## src/rtl/alu_cmd_sequencer.sv

```systemverilog
// Purpose : in-order issue stage and result collector around a fixed-latency ALU.
// Latency : accept at end of cycle 0 -> alu_issue in cycle 1 -> out_valid in cycle 2+ALU_LAT.
// Backpressure: in_ready drops when the command FIFO is full; issue stalls at zero credits,
//               so the result FIFO can never overflow while out_ready is low.
//
// Ports:
//   clk, reset (async, active-low)
//   in_valid/in_ready/in_a/in_b/in_op          command sink (valid/ready)
//   alu_a/alu_b/alu_op/alu_issue               registered command to the ALU
//   alu_result                                 ALU result, ALU_LAT cycles after alu_issue
//   out_valid/out_ready/out_result/out_op      result source (valid/ready)
//   busy                                       anything queued, in flight or unread

// Small synchronous FIFO used for both the command and the result queue.
// Latency: head visible the cycle after push. Backpressure: caller must honour full/empty.
// Storage is not reset; the occupancy counter alone defines validity.
module alu_cmd_seq_fifo #(
    parameter int W     = 8,
    parameter int DEPTH = 4
) (
    input  logic         clk,
    input  logic         reset,
    input  logic         push,
    input  logic [W-1:0] push_dat,
    input  logic         pop,
    output logic [W-1:0] head_dat,
    output logic         full,
    output logic         empty
);
    localparam int AW = $clog2(DEPTH);
    localparam int CW = AW + 1;

    logic [W-1:0]  mem [DEPTH];
    logic [AW-1:0] wr_ptr;
    logic [AW-1:0] rd_ptr;
    logic [CW-1:0] cnt;

    always_ff @(posedge clk or negedge reset) begin
        if (!reset) begin
            wr_ptr <= '0;
            rd_ptr <= '0;
            cnt    <= '0;
        end else begin
            if (push) wr_ptr <= wr_ptr + AW'(1);
            if (pop)  rd_ptr <= rd_ptr + AW'(1);
            case ({push, pop})
                2'b10:   cnt <= cnt + CW'(1);
                2'b01:   cnt <= cnt - CW'(1);
                default: cnt <= cnt;
            endcase
        end
    end

    // Push into a full FIFO is legal when the head pops on the same edge:
    // the slot written is the one being vacated.
    always_ff @(posedge clk) begin
        if (push) mem[wr_ptr] <= push_dat;
    end

    assign head_dat = mem[rd_ptr];
    assign full     = (cnt == CW'(DEPTH));
    assign empty    = (cnt == '0);
endmodule

module alu_cmd_sequencer #(
    parameter int WIDTH     = 8,
    parameter int OP_W      = 3,
    parameter int CMD_DEPTH = 4,
    parameter int RES_DEPTH = 4,
    parameter int ALU_LAT   = 1
) (
    input  logic             clk,
    input  logic             reset,
    input  logic             in_valid,
    output logic             in_ready,
    input  logic [WIDTH-1:0] in_a,
    input  logic [WIDTH-1:0] in_b,
    input  logic [OP_W-1:0]  in_op,
    output logic [WIDTH-1:0] alu_a,
    output logic [WIDTH-1:0] alu_b,
    output logic [OP_W-1:0]  alu_op,
    output logic             alu_issue,
    input  logic [WIDTH-1:0] alu_result,
    output logic             out_valid,
    input  logic             out_ready,
    output logic [WIDTH-1:0] out_result,
    output logic [OP_W-1:0]  out_op,
    output logic             busy
);
    localparam int CRW = $clog2(RES_DEPTH + 1);

    typedef struct packed {
        logic [OP_W-1:0]  op;
        logic [WIDTH-1:0] a;
        logic [WIDTH-1:0] b;
    } cmd_t;

    typedef struct packed {
        logic [OP_W-1:0]  op;
        logic [WIDTH-1:0] result;
    } res_t;

    cmd_t            in_cmd;
    cmd_t            head_cmd;
    cmd_t            issue_cmd;
    res_t            cap_res;
    res_t            head_res;
    logic            cmd_full;
    logic            cmd_empty;
    logic            cmd_push;
    logic            cmd_pop;
    logic            res_full;
    logic            res_empty;
    logic            res_push;
    logic            res_pop;
    logic            accept;
    logic            issue;
    logic            run;
    logic [CRW-1:0]  credits;
    logic [ALU_LAT-1:0] pipe_vld;
    logic [OP_W-1:0]    pipe_op [ALU_LAT];

    // run holds in_ready low while reset is asserted and releases it on the first edge after.
    assign in_ready = run && !cmd_full;
    assign accept   = in_valid && in_ready;
    assign in_cmd   = '{op: in_op, a: in_a, b: in_b};

    // An empty command FIFO lets the arriving command issue on its accept edge,
    // which is what gives alu_issue in the cycle straight after acceptance.
    assign issue     = (!cmd_empty || accept) && (credits != '0);
    assign issue_cmd = cmd_empty ? in_cmd : head_cmd;
    assign cmd_pop   = issue && !cmd_empty;
    assign cmd_push  = accept && !(issue && cmd_empty);

    alu_cmd_seq_fifo #(.W($bits(cmd_t)), .DEPTH(CMD_DEPTH)) u_cmd_fifo (
        .clk      (clk),
        .reset    (reset),
        .push     (cmd_push),
        .push_dat (in_cmd),
        .pop      (cmd_pop),
        .head_dat (head_cmd),
        .full     (cmd_full),
        .empty    (cmd_empty)
    );

    always_ff @(posedge clk or negedge reset) begin
        if (!reset) begin
            run       <= 1'b0;
            alu_issue <= 1'b0;
            alu_a     <= '0;
            alu_b     <= '0;
            alu_op    <= '0;
            credits   <= CRW'(RES_DEPTH);
        end else begin
            run       <= 1'b1;
            alu_issue <= issue;
            if (issue) begin
                alu_a  <= issue_cmd.a;
                alu_b  <= issue_cmd.b;
                alu_op <= issue_cmd.op;
            end
            // One credit per result FIFO slot: taken at issue, returned when the result leaves.
            case ({issue, res_pop})
                2'b10:   credits <= credits - CRW'(1);
                2'b01:   credits <= credits + CRW'(1);
                default: credits <= credits;
            endcase
        end
    end

    // Latency pipe tracks which cycle's alu_result belongs to an issued command, and its op.
    always_ff @(posedge clk or negedge reset) begin
        if (!reset) begin
            pipe_vld <= '0;
            for (int i = 0; i < ALU_LAT; i++) pipe_op[i] <= '0;
        end else begin
            pipe_vld[0] <= alu_issue;
            pipe_op[0]  <= alu_op;
            for (int i = 1; i < ALU_LAT; i++) begin
                pipe_vld[i] <= pipe_vld[i-1];
                pipe_op[i]  <= pipe_op[i-1];
            end
        end
    end

    assign res_push = pipe_vld[ALU_LAT-1];
    assign cap_res  = '{op: pipe_op[ALU_LAT-1], result: alu_result};
    assign res_pop  = out_valid && out_ready;

    alu_cmd_seq_fifo #(.W($bits(res_t)), .DEPTH(RES_DEPTH)) u_res_fifo (
        .clk      (clk),
        .reset    (reset),
        .push     (res_push),
        .push_dat (cap_res),
        .pop      (res_pop),
        .head_dat (head_res),
        .full     (res_full),
        .empty    (res_empty)
    );

    assign out_valid  = !res_empty;
    // Storage is unreset, so mask the head while empty to keep the outputs at zero.
    assign out_result = res_empty ? '0 : head_res.result;
    assign out_op     = res_empty ? '0 : head_res.op;

    // The command sitting on alu_* is in flight as well, even before it enters the pipe.
    assign busy = !cmd_empty || alu_issue || (|pipe_vld) || !res_empty;

    // Credits guarantee a free slot for every capture; res_full is kept only for observability.
    logic unused_res_full;
    assign unused_res_full = res_full;
endmodule

```

## config.mk

```make
export PLATFORM = asap7
export DESIGN_NAME = alu_cmd_sequencer
export DESIGN_NICKNAME = d
export VERILOG_FILES = /design/src/rtl/alu_cmd_sequencer.sv
export SDC_FILE = /design/constraint.sdc
export NUM_CORES = 1
export LEC_CHECK = 0
export BUFFER_PORTS_ARGS = -buffer_cell BUFx2_ASAP7_75t_R
export CAP_MARGIN = 25
export CORE_MARGIN = 1
export CORE_UTILIZATION = 48
export CORNER = WC
export DETAILED_ROUTE_END_ITERATION = 10
export GPL_TIMING_DRIVEN = 0
export PLACE_DENSITY = 0.78
export SETUP_SLACK_MARGIN = 5.0
export SLEW_MARGIN = 40
export SYNTH_ARGS = -nofsm -noshare
export SYNTH_HDL_FRONTEND = slang
export SYNTH_HIERARCHICAL = 1
export SYNTH_MINIMUM_KEEP_SIZE = 0
export SYNTH_SLANG_ARGS = --single-unit
export TNS_END_PERCENT = 10
```

## constraint.sdc

```tcl
# times in ps, capacitances in fF
create_clock -name clk -period 580 [get_ports clk]
set_clock_uncertainty 5 [all_clocks]
set_input_delay 29 -clock clk [delete_from_list [all_inputs] [get_ports clk]]
set_output_delay 29 -clock clk [all_outputs]
set_load 2 [all_outputs]
```

==> results_dict.tcl, run 1 <==
set metrics [dict create \
    cp.arrival_ps 655 \
    cp-end-kind "flip-flop" \
    critPathLaunch "u_cmd_fifo/cnt[0]" \
    p_clk_share_pct 14.2 \
    initial_core_util_pct 48.6 \
    top_layer_used "M5" \
    p_sw_mw 0.610 \
    via_per_inst 6.27 \
    seq_power_share_pct 34.3 \
    clock-root-buffer "BUFx4" \
    vias 7770 \
    swShare_pct 34.2 \
    power.leakage_nw 1600 \
    rr_worst_depth 10 \
    rsz0062_at_grt "no" \
    grt_pass1_vias 7316 \
    timing.max_cap.violations 0 \
    tns_ps 0 \
    slew-limit-headroom_pct 66.6 \
    clk_latency_ps 126 \
    final.fill_count 1202 \
    track_usage_pct 8.80 \
    max_freq_mhz 1850 \
    numCtsBuffers 17 \
    cts_sinks 162 \
    fin_crit_sh_pct 93.4 \
    cp_common_cell "BUFx2" \
    wl_m2_um 852 \
    timing.rr.start "u_cmd_fifo/cnt[0]" \
    firstDrtPassIters 4 \
    worst-path-stages 10 \
    io_pins 65 \
    gp_congestion 0.558 \
    startpoint_type "flip-flop" \
    synthToLayoutAreaGrowth_pct 21.5 \
    place.port_buffers 64 \
    slew_viol_final 0 \
    cts_tree "done" \
    synth_area_sq_um 116 \
    crit_required_ps 694 \
    nNetsFinal 1145 \
    die_y_um 17.5 \
    worst_pin_slew_ps 107 \
    crit_type "reg -> reg" \
    diodes 0 \
    ir_worst_vdd_uv 4800 \
    worstHoldPathCells 5 \
    powerDensity_nw_per_um2 12700 \
    critPathTopFamily "buffers and inverters" \
    finalSetupViolCount 0 \
    stdcell_area_sq_um 141 \
    core_sq_um 239 \
    path_max_fanout 10 \
    dieArea_sq_um 307 \
    drc 0 \
    totalWireLength_um 2140 \
    dp_hpwl_um 1520 \
    hp-class "in -> reg" \
    grt-ovfl-total 0 \
    drive_above_1_share_pct 37.9 \
    status "finished, final reports clean" \
    drtIter0Drc 137 \
    clock_path_buffers 2 \
    die_x_um 17.5 \
    hp-start "in_valid" \
    cts.htree.levels 4 \
    finalHoldViolCount 0 \
    p_int_mw 1.17 \
    syn_inst 871 \
    place_area_sq_um 126 \
    postSynthAreaPerCell_sq_um 0.133 \
    p_comb_share_pct 51.5 \
    row_count 57 \
    path_buf_inv 6 \
    wl_m4_um 143 \
    clkTransAtPathRegs_ps 25 \
    antenna_left 0 \
    slowest_stage "DFFASRHQNx1" \
    m3_length_um 1110 \
    wl_per_cell_um 1.73 \
    path_cells "AND3x1 > INVx2 > OA211x2 > BUFx2 > BUFx6f > AND3x4 > BUFx12f > BUFx3 > AO21x1 > BUFx2" \
    final_util_pct 59.0 \
    grt_max_degree 17 \
    worst_path_largest_cell_delay_ps 110 \
    grt_pass1_wl_um 3490 \
    yosysWarnings 34 \
    period_needed_ps 542 \
]
cell usage in the layout (no fill, tap or decap), types with 20 or more instances in the layout:
cell type	instances
NAND2x1	31
BUFx2	205
TIEHIx1	43
NOR2x1	156
DFFHQNx1	120
AOI21x1	20
AO21x2	38
OA21x2	22
OA211x2	31
INVx1	102
DFFASRHQNx1	42
AO21x1	144
area by class of cell:
| cell class | count | area [sq um] | area share, % |
|---|---|---|---|
| inverter | 105 | 4.64 | 3.29 |
| buffer | 59 | 7.20 | 5.12 |
| multi-input combinational | 542 | 53.0 | 37.6 |
| clock inverter | 10 | 1.39 | 0.984 |
| timing repair buffer | 184 | 13.6 | 9.69 |
| clock buffer | 21 | 4.80 | 3.41 |
| tap | 114 | 3.32 | 2.36 |
| tie | 43 | 1.88 | 1.34 |
| sequential | 162 | 50.9 | 36.2 |
repair_timing:
action                    4_1_cts  5_1_grt
resized for setup               0        0
hold endpoints to repair      173        0
hold buffers                  118        0
setup buffers                   0        0
worst register-to-register path: cells and delay by family, from the launching register on:
family	cells	stage delay (ps)
compound gates	2	91
buf+inv	6	204
simple gates	2	128
flops	1	110
final timing paths:
check / endpoint / slack [ps]
worst min-delay path: credits[1] / 13
min in group asynchronous: alu_b[2] / 17
worst max-delay path: u_cmd_fifo/mem[1][17] / 38
worst min register to register: pipe_vld / 73
max in group asynchronous: credits[2] / 433
worst max register to register: u_cmd_fifo/mem[1][17] / 38
metal layers:
layer  global-route usage (%)  up-vias
M1                          -     3239
M2                       19.9     4151
M3                       18.9      335
M4                       2.18       45
M5                       1.69        0
M6                          0        0
M7                          0        -
metrics by stage:
| stage | cells | setup WS, ps | hold slack [ps] | power [mW] |
|---|---|---|---|---|
| floorplan | 911 | 83.2 | -18.8 | 1.37 |
| global placement | 1089 | 66.4 | 69.7 | 1.48 |
| detailed placement | 1091 | 60.8 | 31.2 | 1.49 |
| CTS | 1240 | 44.3 | 10.2 | 1.79 |
| global route | 1240 | 29.8 | 10.0 | 1.85 |
| finish | 1240 | 38.2 | 12.7 | 1.78 |
registers in the layout, summed over array words and instances, names as in the netlist, 3 cells and up:
| name | cells |
|---|---|
| u_res_fifo/mem | 44 |
| alu_b | 8 |
| u_cmd_fifo/mem | 76 |
| pipe_op | 3 |
| alu_a | 8 |
| u_res_fifo/cnt | 3 |
| u_cmd_fifo/cnt | 3 |
| credits | 3 |
| alu_op | 3 |
power by group through the flow:
stage	sequential (mW)	clock, mW	combinational, mW
6_report	0.612	0.253	0.919
5_1_grt	0.620	0.264	0.967
4_1_cts	0.612	0.255	0.921
3_5_place_dp	0.619	0	0.873
3_3_place_gp	0.619	0	0.863
2_1_floorplan	0.609	0	0.756
Note: power is estimated with default switching activity, not from simulation.
==> inputs of run 2 (changes only) <==
--- a/config.mk
+++ b/config.mk
@@ -13,6 +13,7 @@
 export DETAILED_ROUTE_END_ITERATION = 10
 export GPL_TIMING_DRIVEN = 0
 export PLACE_DENSITY = 0.78
+export REMOVE_ABC_BUFFERS = 1
 export SETUP_SLACK_MARGIN = 5.0
 export SLEW_MARGIN = 40
 export SYNTH_ARGS = -nofsm -noshare
==> run 2 against run 1 <==
  * Clock power fell by 2%
  * Critical path depth fell by 2
  * Utilization fell by 0.77 points
==> results_dict.tcl, run 2 (synthesis gave the netlist of run 1 again) <==
set metrics [dict create \
    status "finished, final reports clean" \
    largest_reg_flops 76 \
    critPathLaunch "u_cmd_fifo/cnt[0]" \
    synthToLayoutAreaGrowth_pct 19.9 \
    cp.arrival_ps 660 \
    drc 0 \
    hp-start "in_valid" \
    layout_common_cells "186 x BUFx2, 156 x NOR2x1, 144 x AO21x1" \
    p_comb_share_pct 51.0 \
    layout_setup_ws_ps 15.2 \
    io_pins 65 \
    slowest_stage "DFFASRHQNx1" \
    crit_type "reg -> reg" \
    place.port_buffers 64 \
    hold_slack_ps 11.1 \
    p_sw_mw 0.622 \
    period_needed_ps 565 \
    dp.cells 1069 \
    path_max_fanout 22 \
    cp-end-kind "flip-flop" \
    clkTransAtPathRegs_ps 27 \
    totalWireLength_um 2050 \
    grt_max_degree 43 \
    numCtsBuffers 17 \
    p_int_mw 1.14 \
    grt_pass1_vias 7235 \
    regMostFlops "u_cmd_fifo/mem" \
    track_usage_pct 8.30 \
    clk_latency_ps 128 \
    final_common_cell "BUFx2" \
    crit_required_ps 675 \
    clock_path_buffers 2 \
    instances_no_fill 1227 \
    powerDensity_nw_per_um2 12700 \
    antenna_left 0 \
    die_x_um 17.5 \
    core_sq_um 239 \
    slew-limit-headroom_pct 49.1 \
    largest_registers "u_cmd_fifo/mem x76, u_res_fifo/mem x44" \
    dieArea_sq_um 307 \
    row_count 57 \
    cts_sinks 162 \
    drtIter0Drc 112 \
    wl_per_cell_um 1.67 \
    cts_tree "done" \
    max_freq_mhz 1770 \
    timing.rr.start "u_cmd_fifo/cnt[0]" \
    diodes 0 \
    path_buf_inv 3 \
    clock-root-buffer "BUFx4" \
    worst_pin_slew_ps 163 \
    slew_viol_final 0 \
    grt_pass1_wl_um 3340 \
    finalSetupViolCount 0 \
    firstDrtPassIters 4 \
    grt-ovfl-total 0 \
    timing.max_cap.violations 0 \
    critPathTopFamily "simple AND/OR/NAND/NOR gates" \
    cts.htree.levels 4 \
    startpoint_type "flip-flop" \
    power.leakage_nw 1470 \
    fin_crit_sh_pct 97.4 \
    finalHoldViolCount 0 \
    vias 7820 \
    dp_hpwl_um 1270 \
    worst_path_largest_cell_delay_ps 110 \
    die_y_um 17.5 \
    initial_core_util_pct 48.6 \
    p_clk_share_pct 14.1 \
    swShare_pct 35.2 \
    nNetsFinal 1131 \
    dp_slack_ps -26.2 \
    drive_above_1_share_pct 37.5 \
    gp_congestion 0.521 \
    rsz0062_at_grt "no" \
    ir_worst_vdd_uv 4940 \
    via_per_inst 6.37 \
    seq_power_share_pct 34.9 \
    hp-class "in -> reg" \
    path_cells "AND3x2 > BUFx3 > INVx6 > OA211x2 > BUFx2 > OR3x1 > AND2x2 > XNOR2x2" \
]
==> run 2: cell count changes in the layout (fill, tap and decap cells not counted), sizes merged <==
cell     before  now
BUF         264  246
INV         113  109
CKINVDC       2    9
AND3         13   15
==> run 2: worst reg2reg max path, stage delays in order (launching register included) <==
cell	delay [ps]
DFFASRHQNx1	110
AND3x2	75
BUFx3	50
INVx6	38
OA211x2	93
BUFx2	50
OR3x1	44
AND2x2	32
XNOR2x2	42
==> run 2: final timing paths <==
check / end / slack (ps) / depth (start not counted)
setup reg to reg: u_cmd_fifo/cnt[1] / 15 / 8
hold reg to reg: pipe_op[0] / 69 / 1
max in group asynchronous: credits[2] / 455 / 6
min in group asynchronous: alu_b[6] / 24 / 6
setup / recovery: u_cmd_fifo/cnt[1] / 15 / 8
hold / removal: credits[1] / 11 / 5
==> run 2: final cells by class <==
type | instances | area [sq um]
multi-input cells | 544 | 53.3
inverters | 105 | 4.72
flip-flops and latches | 162 | 50.9
repair buffers | 227 | 17.5
clock buffers | 19 | 3.92
fillers | 1178 | 99.6
clock inverters | 13 | 3.40
well taps | 114 | 3.32
tie cells | 43 | 1.88
==> run 2: stage by stage <==
step                cell area (sq um)  total power [mW]  util (%)  setup TNS, ps
finish                            139              1.77      58.2              0
global route                      139              1.83      58.2              0
CTS                               139              1.76      58.2          -24.4
detailed placement                122              1.46      51.2          -1304
global placement                  118              1.41      49.6         -19788
floorplan                         110              1.31         -          -5181
==> run 2: power groups by stage <==
stage | Clock (mW) | Combinational (mW) | Sequential (mW)
after floorplan | 0 | 0.665 | 0.645
after global placement | 0 | 0.754 | 0.659
after detailed placement | 0 | 0.830 | 0.626
after CTS | 0.250 | 0.894 | 0.618
after global routing | 0.259 | 0.948 | 0.624
final | 0.249 | 0.901 | 0.616
==> run 2: per-layer routing <==
layer  up-vias  track usage, %  routed length (um)
M1        3216               -                   -
M2        4233            18.8                 825
M3         323            17.5                1040
M4          48            2.40                 153
M5           0            1.69                  33
M6           0               0                   0
M7           -               0                   0
==> run 2: timing repair <==
item | in CTS | in global routing
endpoints found under the setup margin | 90 | 29
setup buffers | 2 | 3
hold buffers | 120 | 0
pin swaps | 1 | 0
gates cloned | 2 | 0
endpoints found under the hold margin | 172 | 0
